===== config.mk =====
export PLATFORM = asap7
export DESIGN_NAME = led_pwm_bank
export DESIGN_NICKNAME = d
export VERILOG_FILES = /design/src/rtl/led_bank_defs.sv /design/src/rtl/pwm_channel.sv /design/src/rtl/led_pwm_bank.sv
export SDC_FILE = /design/constraint.sdc
export NUM_CORES = 1
export LEC_CHECK = 0
export BUFFER_PORTS_ARGS = -buffer_cell BUFx3_ASAP7_75t_R
export CORE_AREA = 0.8 0.8 27.7 27.9
export CORNER = WC
export DETAILED_ROUTE_END_ITERATION = 16
export DIE_AREA = 0 0 28.5 28.7
export GPL_ROUTABILITY_DRIVEN = 0
export RECOVER_POWER = 50
export SETUP_SLACK_MARGIN = 2.0
export SLEW_MARGIN = 30
export SYNTH_ARGS = -nofsm -noshare
export SYNTH_HDL_FRONTEND = slang
export SYNTH_HIERARCHICAL = 1
export SYNTH_MINIMUM_KEEP_SIZE = 0
export SYNTH_SLANG_ARGS = --single-unit
export TNS_END_PERCENT = 50

===== constraint.sdc =====
# times in ps, capacitances in fF
create_clock -name clk -period 1245 [get_ports clk]
set_input_delay 373.5 -clock clk [delete_from_list [all_inputs] [get_ports clk]]
set_output_delay 373.5 -clock clk [all_outputs]
set_load 0.5 [all_outputs]

===== src/rtl/led_bank_defs.sv =====
// rtl/led_bank_defs.sv - shared register offsets and duty constants for the LED PWM bank
package led_bank_defs;
  localparam int ENABLE_OFS = 0;
  localparam int BLINK_OFS  = 1;
  localparam int DUTY_OFS   = 2;
  // Widest supported duty; narrower banks take the low PWM_BITS bits.
  localparam logic [7:0] DUTY_ALL_ONES = 8'hFF;
endpackage


===== src/rtl/pwm_channel.sv =====
// rtl/pwm_channel.sv - one LED channel: period-aligned shadow duty, compare and gating
module pwm_channel
  import led_bank_defs::*;
#(
  parameter int PWM_BITS = 8
) (
  input  logic                clk,
  input  logic                reset,
  input  logic [PWM_BITS-1:0] duty_i,
  input  logic [PWM_BITS-1:0] pwm_cnt_i,
  input  logic                load_i,
  input  logic                enable_i,
  input  logic                blink_i,
  input  logic                blink_phase_i,
  output logic                led_o
);
  localparam logic [PWM_BITS-1:0] DUTY_MAX = DUTY_ALL_ONES[PWM_BITS-1:0];

  logic [PWM_BITS-1:0] shadow_q;
  logic                led_q;
  logic                pwm_on;
  logic                led_d;

  // All-ones is forced on so a full-scale duty never shows a one-cycle gap.
  assign pwm_on = (shadow_q > pwm_cnt_i) || (shadow_q == DUTY_MAX);
  assign led_d  = enable_i & pwm_on & (~blink_i | blink_phase_i);

  always_ff @(posedge clk) begin
    if (reset) begin
      shadow_q <= DUTY_MAX;
      led_q    <= 1'b0;
    end else begin
      if (load_i) begin
        shadow_q <= duty_i;
      end
      led_q <= led_d;
    end
  end

  assign led_o = led_q;
endmodule


===== src/rtl/led_pwm_bank.sv =====
// rtl/led_pwm_bank.sv - memory-mapped bank of PWM/blink LED channels
module led_pwm_bank
  import led_bank_defs::*;
#(
  parameter int          NUM_CH     = 16,
  parameter int          PWM_BITS   = 8,
  parameter logic [14:0] BASE_ADDR  = 15'h4000,
  parameter int          BLINK_BITS = 24
) (
  input  logic              clk,
  input  logic              reset,
  input  logic [14:0]       addressM,
  input  logic [15:0]       outM,
  input  logic              writeM,
  output logic [15:0]       memOut,
  output logic [NUM_CH-1:0] led
);
  localparam logic [PWM_BITS-1:0] DUTY_MAX = DUTY_ALL_ONES[PWM_BITS-1:0];

  logic [NUM_CH-1:0]     enable_q;
  logic [NUM_CH-1:0]     blink_q;
  logic [PWM_BITS-1:0]   duty_q [NUM_CH];
  logic [15:0]           mem_q;
  logic [15:0]           mem_d;
  logic [PWM_BITS-1:0]   pwm_cnt_q;
  logic [BLINK_BITS-1:0] presc_q;
  logic                  blink_phase_q;
  logic [14:0]           ofs;
  logic                  in_win;
  logic                  period_end;
  logic                  unused_outm;

  assign ofs         = addressM - BASE_ADDR;
  assign in_win      = (addressM >= BASE_ADDR) && (ofs < 15'(DUTY_OFS + NUM_CH));
  assign period_end  = (pwm_cnt_q == DUTY_MAX);
  assign unused_outm = ^outM;

  always_ff @(posedge clk) begin
    if (reset) begin
      enable_q <= '0;
      blink_q  <= '0;
      for (int i = 0; i < NUM_CH; i++) begin
        duty_q[i] <= DUTY_MAX;
      end
    end else if (writeM && in_win) begin
      if (ofs == 15'(ENABLE_OFS)) enable_q <= outM[NUM_CH-1:0];
      if (ofs == 15'(BLINK_OFS))  blink_q  <= outM[NUM_CH-1:0];
      for (int i = 0; i < NUM_CH; i++) begin
        if (ofs == 15'(DUTY_OFS + i)) duty_q[i] <= outM[PWM_BITS-1:0];
      end
    end
  end

  // Reads see the registers before any same-cycle write lands.
  always_comb begin
    mem_d = '0;
    if (in_win) begin
      if (ofs == 15'(ENABLE_OFS)) mem_d[NUM_CH-1:0] = enable_q;
      if (ofs == 15'(BLINK_OFS))  mem_d[NUM_CH-1:0] = blink_q;
      for (int i = 0; i < NUM_CH; i++) begin
        if (ofs == 15'(DUTY_OFS + i)) mem_d[PWM_BITS-1:0] = duty_q[i];
      end
    end
  end

  always_ff @(posedge clk) begin
    if (reset) begin
      mem_q         <= '0;
      pwm_cnt_q     <= '0;
      presc_q       <= '0;
      blink_phase_q <= 1'b1;
    end else begin
      mem_q     <= mem_d;
      pwm_cnt_q <= pwm_cnt_q + 1'b1;
      presc_q   <= presc_q + 1'b1;
      if (presc_q == '1) blink_phase_q <= ~blink_phase_q;
    end
  end

  assign memOut = mem_q;

  for (genvar g = 0; g < NUM_CH; g++) begin : g_ch
    pwm_channel #(.PWM_BITS(PWM_BITS)) u_ch (
      .clk          (clk),
      .reset        (reset),
      .duty_i       (duty_q[g]),
      .pwm_cnt_i    (pwm_cnt_q),
      .load_i       (period_end),
      .enable_i     (enable_q[g]),
      .blink_i      (blink_q[g]),
      .blink_phase_i(blink_phase_q),
      .led_o        (led[g])
    );
  end
endmodule


## After elaboration in Yosys (flattened, before gate mapping)

Memory sizes are Yosys's and may differ from the RTL's.
Cells that the tools add are included.

- RAM bits: 128
- Memories kept: 1
- Register bits after elaboration: 225
- Output and inout bits: 32
- Input port bits: 34
- Word-level logic and storage cells: 299

Memories:

| memory | depth | width | rd ports | clocked after memory_dff | wr ports | line | text |
|---|---|---|---|---|---|---|---|
| duty_q | 16 | 8 | 16 | 0 | 16 | led_pwm_bank.sv:22 | `logic [PWM_BITS-1:0] duty_q [NUM_CH];` |

- Bitwise gates (word level): 82
- Add/sub/neg operators: 3
- Mux-type cells: 100
- $lt $le $gt $ge: 18
- Reductions and logical operators: 22
- Eq/ne operators: 35

Operator list:

| kind | number |
|---|---|
| 8-bit two-way mux | 32 |
| 8-bit == test, second input constant | 17 |
| 8-bit > comparator | 16 |
| 15-bit by 4-bit == test with 1-bit output, second input constant | 8 |
| 1-bit two-way mux | 66 |
| 15-bit by 3-bit == test with 1-bit output, second input constant | 4 |
| 1-bit AND | 32 |
| 16-bit two-way mux | 2 |
| 1-bit OR | 32 |
| 15-bit by 2-bit == test with 1-bit output, second input constant | 2 |
| 15-bit by 5-bit == test with 1-bit output, second input constant | 2 |
| 24-bit by 1-bit adder with 24-bit output, second input constant | 1 |
| 24-bit == test, second input constant | 1 |
| 1-bit inverter | 18 |
| 1-bit logical OR | 16 |
| 15-bit by 1-bit == test with 1-bit output, second input constant | 1 |
| 15-bit greater-or-equal comparator, second input constant | 1 |
| 15-bit logical NOT | 1 |
| 15-bit by 5-bit < comparator with 1-bit output, second input constant | 1 |
| 15-bit subtractor, second input constant | 1 |
| 8-bit by 1-bit adder with 8-bit output, second input constant | 1 |
| 2-bit AND reduction | 2 |
| 1-bit logical AND | 2 |
| 2-bit OR reduction | 1 |

## Logic depth before layout (Yosys ltp)

Gate-level depths: netlist (run 1).

- Depth after elaboration: 20
- Mapped depth: 10
- Mapped depth without buffers: 8

## By module

The synthesis (run 1) kept the hierarchy.

By module, submodules not included:

| module | seq. area each (µm²) | cells each | area an instance (µm²) | instances |
|---|---|---|---|---|
| led_pwm_bank | 60.944 | 1225 | 148.293 | 1 |
| pwm_channel | 2.624 | 68 | 8.661 | 16 |

## Worst setup path after synthesis (run 1)

OpenSTA, ideal clock, no wires.

- Path kind: input -> register
- Start point: in addressM[4]
- End point: reg enable_q[2]
- Buffers on the path: 4
- Arrival: 882.5 ps
- Setup slack: 334.9 ps
- Cell stages on the path: 10
- Required time: 1217.4 ps
- Setup time: 27.6 ps
- Cells stage by stage: OR4x1 -> OR5x1 -> BUFx2 -> OR3x1 -> BUFx2 -> OR3x1 -> BUFx2 -> NAND2x1 -> OA211x2 -> BUFx2

- Cells in the longest elaborated chain, start to end: 5
- Elaborated cells on any way between the ends: 7
- Those cells by class: add/sub: 1; order compare: 2; reduce/logical: 4

RTL lines:

| what | line | text |
|---|---|---|
| from (decl) | led_pwm_bank.sv:12 | `input logic [14:0] addressM,` |
| 15-bit subtractor | led_pwm_bank.sv:33 | `assign ofs = addressM - BASE_ADDR;` |
| 15-bit by 5-bit < comparator with 1-bit output | led_pwm_bank.sv:34 | `assign in_win = (addressM >= BASE_ADDR) && (ofs < 15'(DUTY_OFS + NUM_CH));` |
| 1-bit logical AND | led_pwm_bank.sv:34 |  |
| 1-bit logical AND | led_pwm_bank.sv:45 | `end else if (writeM && in_win) begin` |
| 2-bit AND reduction (no line) * | -- |  |
| to (signal assigned) | led_pwm_bank.sv:46 | `if (ofs == 15'(ENABLE_OFS)) enable_q <= outM[NUM_CH-1:0];` |
| to (decl) | led_pwm_bank.sv:20 | `logic [NUM_CH-1:0] enable_q;` |

Every way passes the cells marked *; elsewhere a longest branch is shown, timed or not.
A chain may end at the register's enable or synchronous reset.

## Final worst setup path (run 1)

- Start point: in reset
- End point: reg pwm_cnt_q[7]

RTL lines:

| what | line | text |
|---|---|---|
| from (decl) | led_pwm_bank.sv:11 | `input logic reset,` |
| to (signal assigned) | led_pwm_bank.sv:74 | `pwm_cnt_q <= pwm_cnt_q + 1'b1;` |
| to (decl) | led_pwm_bank.sv:25 | `logic [PWM_BITS-1:0] pwm_cnt_q;` |

No word-level cell between the ends.

==> results by group, run 1 <==
STA
  – Setup Viol. Count Final: 0
  – Measured slew at the worst slew-check pin: roughly 520 ps
  – Max Transition Viols Final: approximately 220
  – Post-layout min period: 962.0 ps
  – Fmax: about 1.0 GHz
  – Worst Slack Setup Final: roughly 280 ps
  – Hold Vio Cnt, Final: 0
  – RSZ-0062 raised after global routing: no
  – Max-slew headroom: -63.04%
  – Post-route clock period utilization: between 70 and 80%
  – Clock Skews: ~13 ps
  – Fin Setup TNS: 0 ps

Floorplanning
  – Num ports: 66
  – Rows: 100
  – Die W: between 20 and 30 um
  – Initial core utilization: between 30% and 40%
  – Die height: ~29 um
  – CORE AREA: between 700 and 800 sq um
  – Die Footprint: 818.0 sq um

Synth
  – Post-synth net total: roughly 2,300
  – Most frequent cells after synthesis: DFFHQNx1 (353), INVx1 (291), NAND2x1 (247)
  – Syn_area_per_cell: between 0.1 and 0.15 sq um
  – Synth cell types: 35
  – Ys Warns: 48
  – Post-synth top flop: DFFHQNx1
  – Yosys top cell area share: between 30% and 40%
  – Ranking of synthesized cells by area: DFFHQNx1 (36%), NAND2x1 (7.5%), OR3x1 (6.3%)
  – Synth async-reset ratio: 0%
  – Synth Instances: 2,313
  – Most frequent cell after synthesis: DFFHQNx1
  – Synth Cell Area: roughly 290 sq um
  – Yosys top cell by area: DFFHQNx1
  – Yosys reg bits: around 350
  – Register area share after synthesis: 35.88%

Critical path
  – Worst reg-to-reg setup slack: around 430 ps
  – Worst-path fanout max: 79
  – Worst EP arrival: between 1000 and 1500 ps
  – Critical path's slowest cell: INVx1
  – CP startpoint: reset
  – RR Endpoint: g_ch[0].u_ch/shadow_q[2]$_SDFFE_PP1P_
  – R2R cell count: 8
  – Most frequent CP cell: BUFx2
  – Worst Setup EP: pwm_cnt_q[7]$_SDFF_PP0_
  – CP Capture Type: flop
  – Reg2Reg Launch Point: pwm_cnt_q[0]$_SDFF_PP0_
  – Crit path largest cell delay: between 200 and 300 ps
  – Startpoint types: primary input
  – Type of the worst setup path: primary input to flop
  – Required time of the worst setup path: approximately 1400 ps
  – CP Cell Sequence: BUFx2, INVx1, BUFx2, AND2x2

Finish
  – Final #Nets: 2,341
  – Synthesis-to-finish area growth: 6.033%
  – Design area: about 300 sq um
  – FILL cells: roughly 3,600
  – Share of layout cells above drive strength 1: 31.42%
  – Multi-input combinational cell area: roughly 160 sq um
  – Register Area: between 100 and 150 sq um
  – Ant. Diodes: 0

Run
  – MaxCap Viol Count: 0

CTS
  – H-Tree Depth: 1
  – CTS tree: built
  – PostCTS Resize Cnt: 0
  – Hold-fix buffers, CTS: 0
  – Clk Latency, worst-skew pair: between 100 and 150 ps
  – Clk sinks: around 350
  – Root Buffer: BUFx8
  – Post-CTS Setup Bufs: 0
  – Reg clk slew, reported paths: between 20 and 25 ps
  – Clock buffer count from CTS: 22
  – CTS max path bufs: 3

Power and ir drop
  – Leak: 4146 nW
  – Peak supply drop: ~1.7 mV
  – Clk pwr share: 42.5%
  – Sequential share of power: 52.1%
  – Pwr Density: 1681 nW/um^2
  – Switching share of power: around 22%
  – Internal Power: around 400 uW
  – Switching pwr: 110.8 uW
  – Logic gate share of total power: approximately 5.5%

Placed design
  – Pre-CTS setup slack: roughly 230 ps
  – DP HPWL: 4973 um
  – Post-DP Area: 293.5 sq um
  – Buffers on Ports: 65

Global routing
  – GRT overflow: 0
  – Largest net degree at the start of global routing: 85
  – Tot GR Track Use: between 9 and 10%
  – Vias in the first global route: around 18,000
  – First-pass GRT wire length: about 10,000 um

Route
  – Routed len/inst: ~2.7 um
  – Drt total wl: ~7000 um
  – Wl on M2: roughly 2800 um
  – First DRT Iteration DRCs: about 500
  – Vias per cell: slightly below 8
  – Drt pass-1 iters: 5
  – Via Count: 20,200
  – Post-route ant nets: 0
  – Remaining DRCs: 0
  – WL M3: between 3000 and 4000 um
  – M4 WL: roughly 520 um

Run status
  – Failing checks: slew limit
  – Status: finished with violations

Worst hold path
  – Hold path startpoint: presc_q[18]$_SDFF_PP0_
  – Hold Crit Class: flop to flop
[metal layers]
layer / GRT usage [%] / up-vias / share of wire (%)
M2: 23.34 / 11301 / 40
M5: 1.034 / 0 / 1.4
M4: 1.442 / 109 / 7.5
M7: 0 / - / 0
M1: - / 7723 / -
M3: 21.32 / 1067 / 51
M6: 0 / 0 / 0
[cell type report]
cell class | count | area share [%]
Sequential cell | 353 | 33.84
Tap cell | 251 | 2.406
Clock buffer | 37 | 3.058
Clock inverter | 3 | 0.08149
Inverter | 291 | 4.233
Multi-Input combinational cell | 1533 | 53.02
Timing Repair Buffer | 106 | 3.355
[through the flow]
stage	power [mW]	cells	util, %	hold slack (ps)
after floorplan	0.2955	2313	-	93.42
after global placement	0.3010	2510	40.25	96.43
after detailed placement	0.3019	2522	40.51	96.49
after CTS	0.5120	2562	41.82	97.48
after global routing	0.5216	2574	41.98	100.9
final	0.5112	2574	41.98	97.91
[power by group through the flow]
stage	Sequential, mW	Combinational, mW	Clock, mW
floorplan	0.275	0.0207	0
global placement	0.275	0.0261	0
detailed placement	0.275	0.0269	0
CTS	0.266	0.0269	0.219
global route	0.266	0.0289	0.227
finish	0.266	0.0279	0.217
[worst max-delay path: cells and delay by family]
family	cells	cell delay, ps
AND/OR/NAND/NOR	1	60
buffers and inverters	3	601
[registers in the layout (all words and copies together), names as in the netlist]
name	cells
presc_q	24
g_ch.u_ch/shadow_q	128
duty_q	128
enable_q	16
blink_phase_q	1
memOut	16
blink_q	16
g_ch.u_ch/led_o	16
pwm_cnt_q	8
[how the worst min path moves through the flow]
stage                        endpoint  cells past startpoint
2_1_floorplan   presc_q[9]$_SDFF_PP0_                      2
3_3_place_gp    presc_q[9]$_SDFF_PP0_                      2
3_5_place_dp    presc_q[9]$_SDFF_PP0_                      2
4_1_cts         presc_q[9]$_SDFF_PP0_                      2
5_1_grt        presc_q[18]$_SDFF_PP0_                      2
6_report       presc_q[18]$_SDFF_PP0_                      2
[cells by family after synthesis]
| family | Yosys count | share of synthesized area [%] |
|---|---|---|
| simple gates | 892 | 27.98 |
| compound gates | 500 | 20.27 |
| buf+inv | 427 | 7.893 |
| flops | 353 | 35.88 |
| xor+xnor | 125 | 7.233 |
| fa+ha+maj | 16 | 0.7319 |
[cells in the final DEF (no fill, tap or decap), types with 11 or more instances in the layout]
master,count
DFFHQNx1,353
XOR2x2,73
INVx1,285
OA211x2,91
AOI221x1,16
AND3x1,30
OR3x1,206
AO221x1,11
OR4x2,16
OA21x2,95
BUFx16f,24
BUFx3,40
AO21x1,174
XOR2x1,48
OAI22x1,33
MAJx2,16
OAI21x1,13
OR4x1,26
OA221x2,16
NAND2x1,247
OR2x2,178
NOR2x1,72
AND5x1,19
AND2x2,52
AND4x1,40
OA22x2,17
BUFx2,52
Power figures use the tool's default switching activity.
==> run 2: changes to the inputs <==
--- a/config.mk
+++ b/config.mk
@@ -5,11 +5,12 @@
 export SDC_FILE = /design/constraint.sdc
 export NUM_CORES = 1
 export LEC_CHECK = 0
+export ABC_AREA = 1
 export BUFFER_PORTS_ARGS = -buffer_cell BUFx3_ASAP7_75t_R
-export CORE_AREA = 0.8 0.8 27.7 27.9
+export CORE_AREA = 0.8 0.8 28.9 29.1
 export CORNER = WC
 export DETAILED_ROUTE_END_ITERATION = 16
-export DIE_AREA = 0 0 28.5 28.7
+export DIE_AREA = 0 0 29.7 29.9
 export GPL_ROUTABILITY_DRIVEN = 0
 export RECOVER_POWER = 50
 export SETUP_SLACK_MARGIN = 2.0
==> constraint.sdc (replaced) <==
# times in ps, capacitances in fF
create_clock -name clk -period 970 [get_ports clk]
set_input_delay 291 -clock clk [delete_from_list [all_inputs] [get_ports clk]]
set_output_delay 291 -clock clk [all_outputs]
set_load 0.5 [all_outputs]
==> results by group, run 2 <==
Run status
  – Status: finished with violations (unchanged)
  – Failing checks: slew limit (unchanged)

CTS
  – Hold-fix buffers, CTS: 0 (unchanged)
  – CTS tree: built (unchanged)
  – CTS max path bufs: 3 (unchanged)
  – Reg clk slew, reported paths: 23 ps (was 22 ps)
  – Clk sinks: 353 (unchanged)
  – H-Tree Depth: 1 (unchanged)
  – Clock buffer count from CTS: 22 (unchanged)
  – Root Buffer: BUFx8 (unchanged)
  – Clk Latency, worst-skew pair: 133 ps (was 134 ps)
  – PostCTS Resize Cnt: 0 (unchanged)
  – Post-CTS Setup Bufs: 0 (unchanged)

Route
  – Routed len/inst: 2.539 um (was 2.692 um)
  – M4 WL: 481 um (was 522 um)
  – Drt pass-1 iters: 4 (was 5)
  – Via Count: 20,190 (was 20,200)
  – Vias per cell: 7.361 (was 7.848)
  – Remaining DRCs: 0 (unchanged)
  – Wl on M2: 2784 um (was 2757 um)
  – Post-route ant nets: 0 (unchanged)
  – First DRT Iteration DRCs: 297 (was 501)
  – Drt total wl: 6964 um (was 6930 um)
  – WL M3: 3562 um (was 3551 um)

STA
  – Fmax: 1.204 GHz
  – Post-route clock period utilization: 85.64%
  – WHS: 79.75 ps (was 97.91 ps)
  – RSZ-0062 raised after global routing: no (unchanged)
  – Clock Skews: 12.61 ps (was 12.65 ps)
  – Post-layout min period: 830.7 ps
  – Measured slew at the worst slew-check pin: 522.1 ps (was 521.7 ps)
  – Max-slew headroom: -63.15% (was -63.04%)
  – Fin Setup TNS: 0 ps (unchanged)
  – Max Transition Viols Final: 191 (was 217)
  – Worst Slack Setup Final: 139.3 ps (was 283.0 ps)
  – Setup Viol. Count Final: 0 (unchanged)
  – Hold Vio Cnt, Final: 0 (unchanged)

Placed design
  – Pre-CTS setup slack: 138.3 ps (was 229.0 ps)
  – DP HPWL: 5331 um (was 4973 um)
  – Buffers on Ports: 65 (unchanged)
  – Post-DP Area: 318.9 sq um (was 293.5 sq um)

Critical path
  – CP Capture Type: flop (unchanged)
  – Most frequent CP cell: AND3x1 (was BUFx2)
  – Startpoint types: primary input (unchanged)
  – Critical path's slowest cell: BUFx2 (was INVx1)
  – Required time of the worst setup path: 1066 ps (was 1364 ps)
  – Reg2Reg Launch Point: pwm_cnt_q[6]$_SDFF_PP0_ (was pwm_cnt_q[0]$_SDFF_PP0_)
  – R2R cell count: 7 (was 8)
  – Worst reg-to-reg setup slack: 223 ps (was 434 ps)
  – CP bufs+invs: 2 (was 3)
  – Type of the worst setup path: primary input to flop (unchanged)
  – Critical path's top delay family: simple AND/OR/NAND/NOR gates (was buffers and inverters)
  – Worst EP arrival: 927 ps (was 1081 ps)
  – Crit path largest cell delay: 152 ps (was 273 ps)
  – RR Endpoint: g_ch[2].u_ch/shadow_q[1]$_SDFFE_PP1P_ (was g_ch[0].u_ch/shadow_q[2]$_SDFFE_PP1P_)
  – Worst-path fanout max: 56 (was 79)
  – CP Cell Sequence: BUFx2, INVx3, AND3x1, AND3x1, NOR2x2, AOI22x1 (was BUFx2, INVx1, BUFx2, AND2x2)

Finish
  – Biggest regs: duty_q (128), g_ch.u_ch/shadow_q (128), presc_q (24) (unchanged)
  – Final #Nets: 2,501 (was 2,341)
  – Ant. Diodes: 0 (unchanged)
  – Synthesis-to-finish area growth: 4.961% (was 6.033%)
  – Commonest non-fill, non-tap cell in the layout: DFFHQNx1 (unchanged)
  – Share of layout cells above drive strength 1: 30.82% (was 31.42%)
  – Design area: 328.2 sq um (was 304.2 sq um)
  – Most frequent cells in the layout: DFFHQNx1 (353), INVx1 (327), AOI21x1 (258), NAND2x1 (201), OAI21x1 (176) (was DFFHQNx1 (353), INVx1 (285), NAND2x1 (247), OR3x1 (206), OR2x2 (178))

Floorplanning
  – Die Footprint: 888.0 sq um (was 818.0 sq um)
  – Die W: 29.70 um (was 28.50 um)
  – Num ports: 66 (unchanged)
  – Die height: 29.90 um (was 28.70 um)
  – Initial core utilization: 39.66% (was 39.59%)
  – Rows: 104 (was 100)
  – CORE AREA: 788.5 sq um (was 724.6 sq um)

Synth
  – Synth Instances: 2,465 (was 2,313)
  – Ys Warns: 48 (unchanged)
  – Register area share after synthesis: 32.92% (was 35.88%)
  – Synth async-reset ratio: 0% (unchanged)
  – Synth cell types: 37 (was 35)
  – Post-synth top flop: DFFHQNx1 (unchanged)
  – Synth Cell Area: 312.7 sq um (was 286.9 sq um)
  – Post-synth net total: 2,499 (was 2,347)
  – Most frequent cells after synthesis: DFFHQNx1 (353), INVx1 (335), AOI21x1 (258) (was DFFHQNx1 (353), INVx1 (291), NAND2x1 (247))
  – Syn_area_per_cell: 0.1269 sq um (was 0.1240 sq um)
  – Most frequent cell after synthesis: DFFHQNx1 (unchanged)
  – Yosys top cell area share: 32.92% (was 35.88%)
  – Yosys top cell by area: DFFHQNx1 (unchanged)
  – Yosys reg bits: 353 (unchanged)
  – Ranking of synthesized cells by area: DFFHQNx1 (33%), AOI21x1 (9.6%), OAI21x1 (6.6%) (was DFFHQNx1 (36%), NAND2x1 (7.5%), OR3x1 (6.3%))

Worst hold path
  – WHS Path Cells: 1 (was 2)
  – Hold path startpoint: presc_q[22]$_SDFF_PP0_ (was presc_q[18]$_SDFF_PP0_)
  – Hold Crit Class: flop to flop (unchanged)
  – End of the worst hold path: presc_q[22]$_SDFF_PP0_ (was presc_q[18]$_SDFF_PP0_)

Global routing
  – First-pass GRT wire length: 10,460 um (was 10,270 um)
  – Vias in the first global route: 18,486 (was 18,060)
  – Largest net degree at the start of global routing: 67 (was 85)
  – Tot GR Track Use: 9.333% (was 9.793%)
  – GRT overflow: 0 (unchanged)

Power and ir drop
  – Peak supply drop: 1.476 mV (was 1.707 mV)
  – Total power: 684.4 uW (was 511.2 uW)
  – Leak: 4341 nW (was 4146 nW)
  – Pwr Density: 2085 nW/um^2 (was 1681 nW/um^2)

Run
  – MaxCap Viol Count: 0 (unchanged)
## run 2: changes by cell type after synthesis, sizes merged, moves of 40 or more
cell / change
NOR2: +95
OA211: -55
AND4: -40
XNOR2: +60
INV: +62
AOI21: +253
AND2: +62
OR3: -189
OAI21: +163
AOI22: +41
AO21: -108
OR2: -49
## run 2: report_power, final
| group | internal, mW | total, mW | switching [mW] |
|---|---|---|---|
| Combinational | 0.0209 | 0.0559 | 0.0320 |
| Clock | 0.157 | 0.280 | 0.123 |
| Sequential | 0.344 | 0.349 | 0.00352 |
| Total | 0.521 | 0.684 | 0.159 |
## run 2: metal layers
metal	GRT usage [%]	vias up
M7	0	-
M2	21.79	11291
M1	-	7998
M5	1.354	2
M6	0	0
M3	20.21	788
M4	1.536	111
## run 2: logic make-up after synthesis
kind of cell / Yosys count / synth area share [%]
xor+xnor: 176 / 9.026
compound gates: 716 / 26.98
simple gates: 745 / 22.92
buf+inv: 475 / 8.159
flops: 353 / 32.92
## run 2: per-stage QoR
stage / cells / util (%)
after floorplan: 2465 / -
after global placement: 2696 / 40.44
after detailed placement: 2696 / 40.44
after CTS: 2735 / 41.66
after global routing: 2743 / 41.63
final: 2743 / 41.63
## run 2: how the worst max path moves through the flow
stage	start	end	slack, ps	cells past startpoint
3_5_place_dp	addressM[10]	memOut[4]$_SDFF_PP0_	138	15
3_3_place_gp	addressM[13]	blink_q[7]$_SDFFE_PP0P_	141	10
2_1_floorplan	pwm_cnt_q[3]$_SDFF_PP0_	g_ch[0].u_ch/shadow_q[4]$_SDFFE_PP1P_	98	9
6_report	reset	duty_q[0][57]$_SDFFCE_PN1P_	139	6
4_1_cts	pwm_cnt_q[2]$_SDFF_PP0_	g_ch[6].u_ch/shadow_q[3]$_SDFFE_PP1P_	268	8
5_1_grt	reset	duty_q[0][57]$_SDFFCE_PN1P_	126	6
## run 2: cell type report
class                           count  area (sq um)
Timing Repair Buffer              100         8.456
Clock inverter                      5        0.4374
Inverter                          353         15.88
Tap cell                          261         7.611
Fill cell                        3839         460.3
Multi-Input combinational cell   1637         183.8
Clock buffer                       34         9.127
Sequential cell                   353         102.9
==> run 3: changes to the inputs <==
--- a/config.mk
+++ b/config.mk
@@ -7,11 +7,13 @@
 export LEC_CHECK = 0
 export ABC_AREA = 1
 export BUFFER_PORTS_ARGS = -buffer_cell BUFx3_ASAP7_75t_R
-export CORE_AREA = 0.8 0.8 28.9 29.1
+export CAP_MARGIN = 20
+export CORE_AREA = 0.8 0.8 23.8 24
 export CORNER = WC
 export DETAILED_ROUTE_END_ITERATION = 16
-export DIE_AREA = 0 0 29.7 29.9
+export DIE_AREA = 0 0 24.6 24.8
 export GPL_ROUTABILITY_DRIVEN = 0
+export PLACE_DENSITY = 0.79
 export RECOVER_POWER = 50
 export SETUP_SLACK_MARGIN = 2.0
 export SLEW_MARGIN = 30
==> results by group, run 3 (synthesis results as in run 2) <==
STA
  – Clock Skews: 13.91 ps (was 12.61 ps)
  – Post-layout min period: 813.5 ps (was 830.7 ps)
  – Max-slew headroom: -48.97% (was -63.15%)
  – Measured slew at the worst slew-check pin: 476.7 ps (was 522.1 ps)
  – Max Transition Viols Final: 185 (was 191)
  – Fmax: 1.229 GHz (was 1.204 GHz)
  – WHS: 81.62 ps (was 79.75 ps)
  – Hold Vio Cnt, Final: 0 (unchanged)
  – RSZ-0062 raised after global routing: no (unchanged)
  – Setup Viol. Count Final: 0 (unchanged)
  – Fin Setup TNS: 0 ps (unchanged)
  – Post-route clock period utilization: 83.87% (was 85.64%)

Finish
  – Final #Nets: 2,509 (was 2,501)
  – FILL cells: 2,715 (was 3,839)
  – Commonest non-fill, non-tap cell in the layout: DFFHQNx1 (unchanged)
  – Biggest regs: duty_q (128), g_ch.u_ch/shadow_q (128), presc_q (24) (unchanged)
  – Synthesis-to-finish area growth: 3.968% (was 4.961%)
  – Share of layout cells above drive strength 1: 30.39% (was 30.82%)
  – Most frequent cells in the layout: DFFHQNx1 (353), INVx1 (330), AOI21x1 (258), NAND2x1 (210), OAI21x1 (176) (was DFFHQNx1 (353), INVx1 (327), AOI21x1 (258), NAND2x1 (201), OAI21x1 (176))
  – Ant. Diodes: 0 (unchanged)

Route
  – Routed len/inst: 2.383 um (was 2.539 um)
  – Via Count: 20,550 (was 20,190)
  – WL M3: 3248 um (was 3562 um)
  – Remaining DRCs: 0 (unchanged)
  – First DRT Iteration DRCs: 485 (was 297)
  – Drt pass-1 iters: 5 (was 4)
  – Top sig layer: M6
  – Wl on M2: 2298 um (was 2784 um)
  – Post-route ant nets: 0 (unchanged)
  – Vias per cell: 7.731 (was 7.361)
  – Drt total wl: 6333 um (was 6964 um)
  – M4 WL: 665 um (was 481 um)

Run status
  – Status: finished with violations (unchanged)
  – Failing checks: slew limit (unchanged)

Global routing
  – Tot GR Track Use: 12.38% (was 9.333%)
  – Vias in the first global route: 18,785 (was 18,486)
  – GRT overflow: 0 (unchanged)
  – Largest net degree at the start of global routing: 55 (was 67)
  – First-pass GRT wire length: 9784 um (was 10,460 um)

CTS
  – Reg clk slew, reported paths: 23 ps (about the same)
  – Root Buffer: BUFx8 (unchanged)
  – Clk Latency, worst-skew pair: 131 ps (was 133 ps)
  – H-Tree Depth: 1 (unchanged)
  – Clock buffer count from CTS: 21 (was 22)
  – Clk sinks: 353 (unchanged)
  – CTS tree: built (unchanged)
  – Hold-fix buffers, CTS: 0 (unchanged)
  – Post-CTS Setup Bufs: 0 (unchanged)
  – PostCTS Resize Cnt: 0 (unchanged)
  – CTS max path bufs: 3 (unchanged)

Power and ir drop
  – Sequential share of power: 52.9% (was 50.9%)
  – Logic gate share of total power: 8.4% (was 8.2%)
  – Internal Power: 498.8 uW (was 521.4 uW)
  – Peak supply drop: 1.234 mV (was 1.476 mV)
  – Switching share of power: 23.59% (was 23.19%)
  – Clk pwr share: 38.7% (was 40.9%)
  – Pwr Density: 2025 nW/um^2 (was 2085 nW/um^2)
  – Leak: 4323 nW (was 4341 nW)
  – Switching pwr: 155.3 uW (was 158.7 uW)

Worst hold path
  – Hold Crit Class: flop to flop (unchanged)

Critical path
  – CP Capture Type: flop (unchanged)
  – Type of the worst setup path: primary input to flop (unchanged)
  – Startpoint types: primary input (unchanged)
  – Worst-path fanout max: 50 (was 56)
  – Required time of the worst setup path: 1071 ps (was 1066 ps)
  – Worst EP arrival: 915 ps (was 927 ps)

Floorplanning
  – CORE AREA: 526.7 sq um (was 788.5 sq um)
  – Die W: 24.60 um (was 29.70 um)
  – Initial core utilization: 59.37% (was 39.66%)
  – Rows: 85 (was 104)
  – Num ports: 66 (unchanged)
  – Die height: 24.80 um (was 29.90 um)
  – Die Footprint: 610.1 sq um (was 888.0 sq um)

Placed design
  – Buffers on Ports: 65 (unchanged)
  – DP HPWL: 4832 um (was 5331 um)

Run
  – MaxCap Viol Count: 0 (unchanged)
run 3: critical path, cell delays in order:
cell and delay (ps):
BUFx10 41, INVx1 177, BUFx2 106, BUFx2 72, BUFx6f 50, OA21x2 79
OA21x2 54
run 3: routing by layer:
metal  up-vias  global-route usage [%]
M7           -                       0
M6           0                       0
M5           2                   1.841
M4         133                   2.029
M3        1152                   26.58
M2       11251                   29.24
M1        8012                       -
run 3: power groups by stage:
stage	combinational [mW]	sequential, mW	clock [mW]
5_1_grt	0.0574	0.348	0.265
3_3_place_gp	0.0532	0.360	0
4_1_cts	0.0549	0.349	0.255
3_5_place_dp	0.0547	0.360	0
6_report	0.0551	0.348	0.255
2_1_floorplan	0.0448	0.359	0
run 3: through the flow:
stage / worst slack, ps / total power, mW / instance area (sq um) / utilization, % / std cells
after global routing: 123.2 / 0.6709 / 325.1 / 61.73 / 2658
after CTS: 264.8 / 0.6587 / 326.6 / 62.01 / 2650
after detailed placement: 131.4 / 0.4143 / 317.8 / 60.34 / 2614
final: 156.5 / 0.6584 / 325.1 / 61.73 / 2658
after global placement: 141.0 / 0.4127 / 316.1 / 60.02 / 2604
after floorplan: 98.40 / 0.4038 / 312.7 / - / 2465
run 3: path summary, 6_finish.rpt:
| path | from | to | slack (ps) | cells past startpoint |
|---|---|---|---|---|
| worst max-delay path | reset | duty_q[1][52]$_DFFE_PP_ | 156 | 7 |
| worst max register to register | pwm_cnt_q[3]$_SDFF_PP0_ | g_ch[15].u_ch/shadow_q[4]$_SDFFE_PP1P_ | 167 | 9 |
| worst min-delay path | duty_q[0][49]$_SDFFCE_PN1P_ | duty_q[0][49]$_SDFFCE_PN1P_ | 82 | 1 |
| worst min register to register | duty_q[0][49]$_SDFFCE_PN1P_ | duty_q[0][49]$_SDFFCE_PN1P_ | 82 | 1 |
run 3: cell type report:
cell class / count / area (sq um) / area share [%]
clock inverters: 7 / 1.035 / 0.3184
repair buffers: 109 / 9.652 / 2.969
inverters: 353 / 15.80 / 4.861
multi-input cells: 1637 / 183.0 / 56.28
flip-flops and latches: 353 / 102.9 / 31.66
well taps: 170 / 4.957 / 1.525
clock buffers: 29 / 7.771 / 2.390
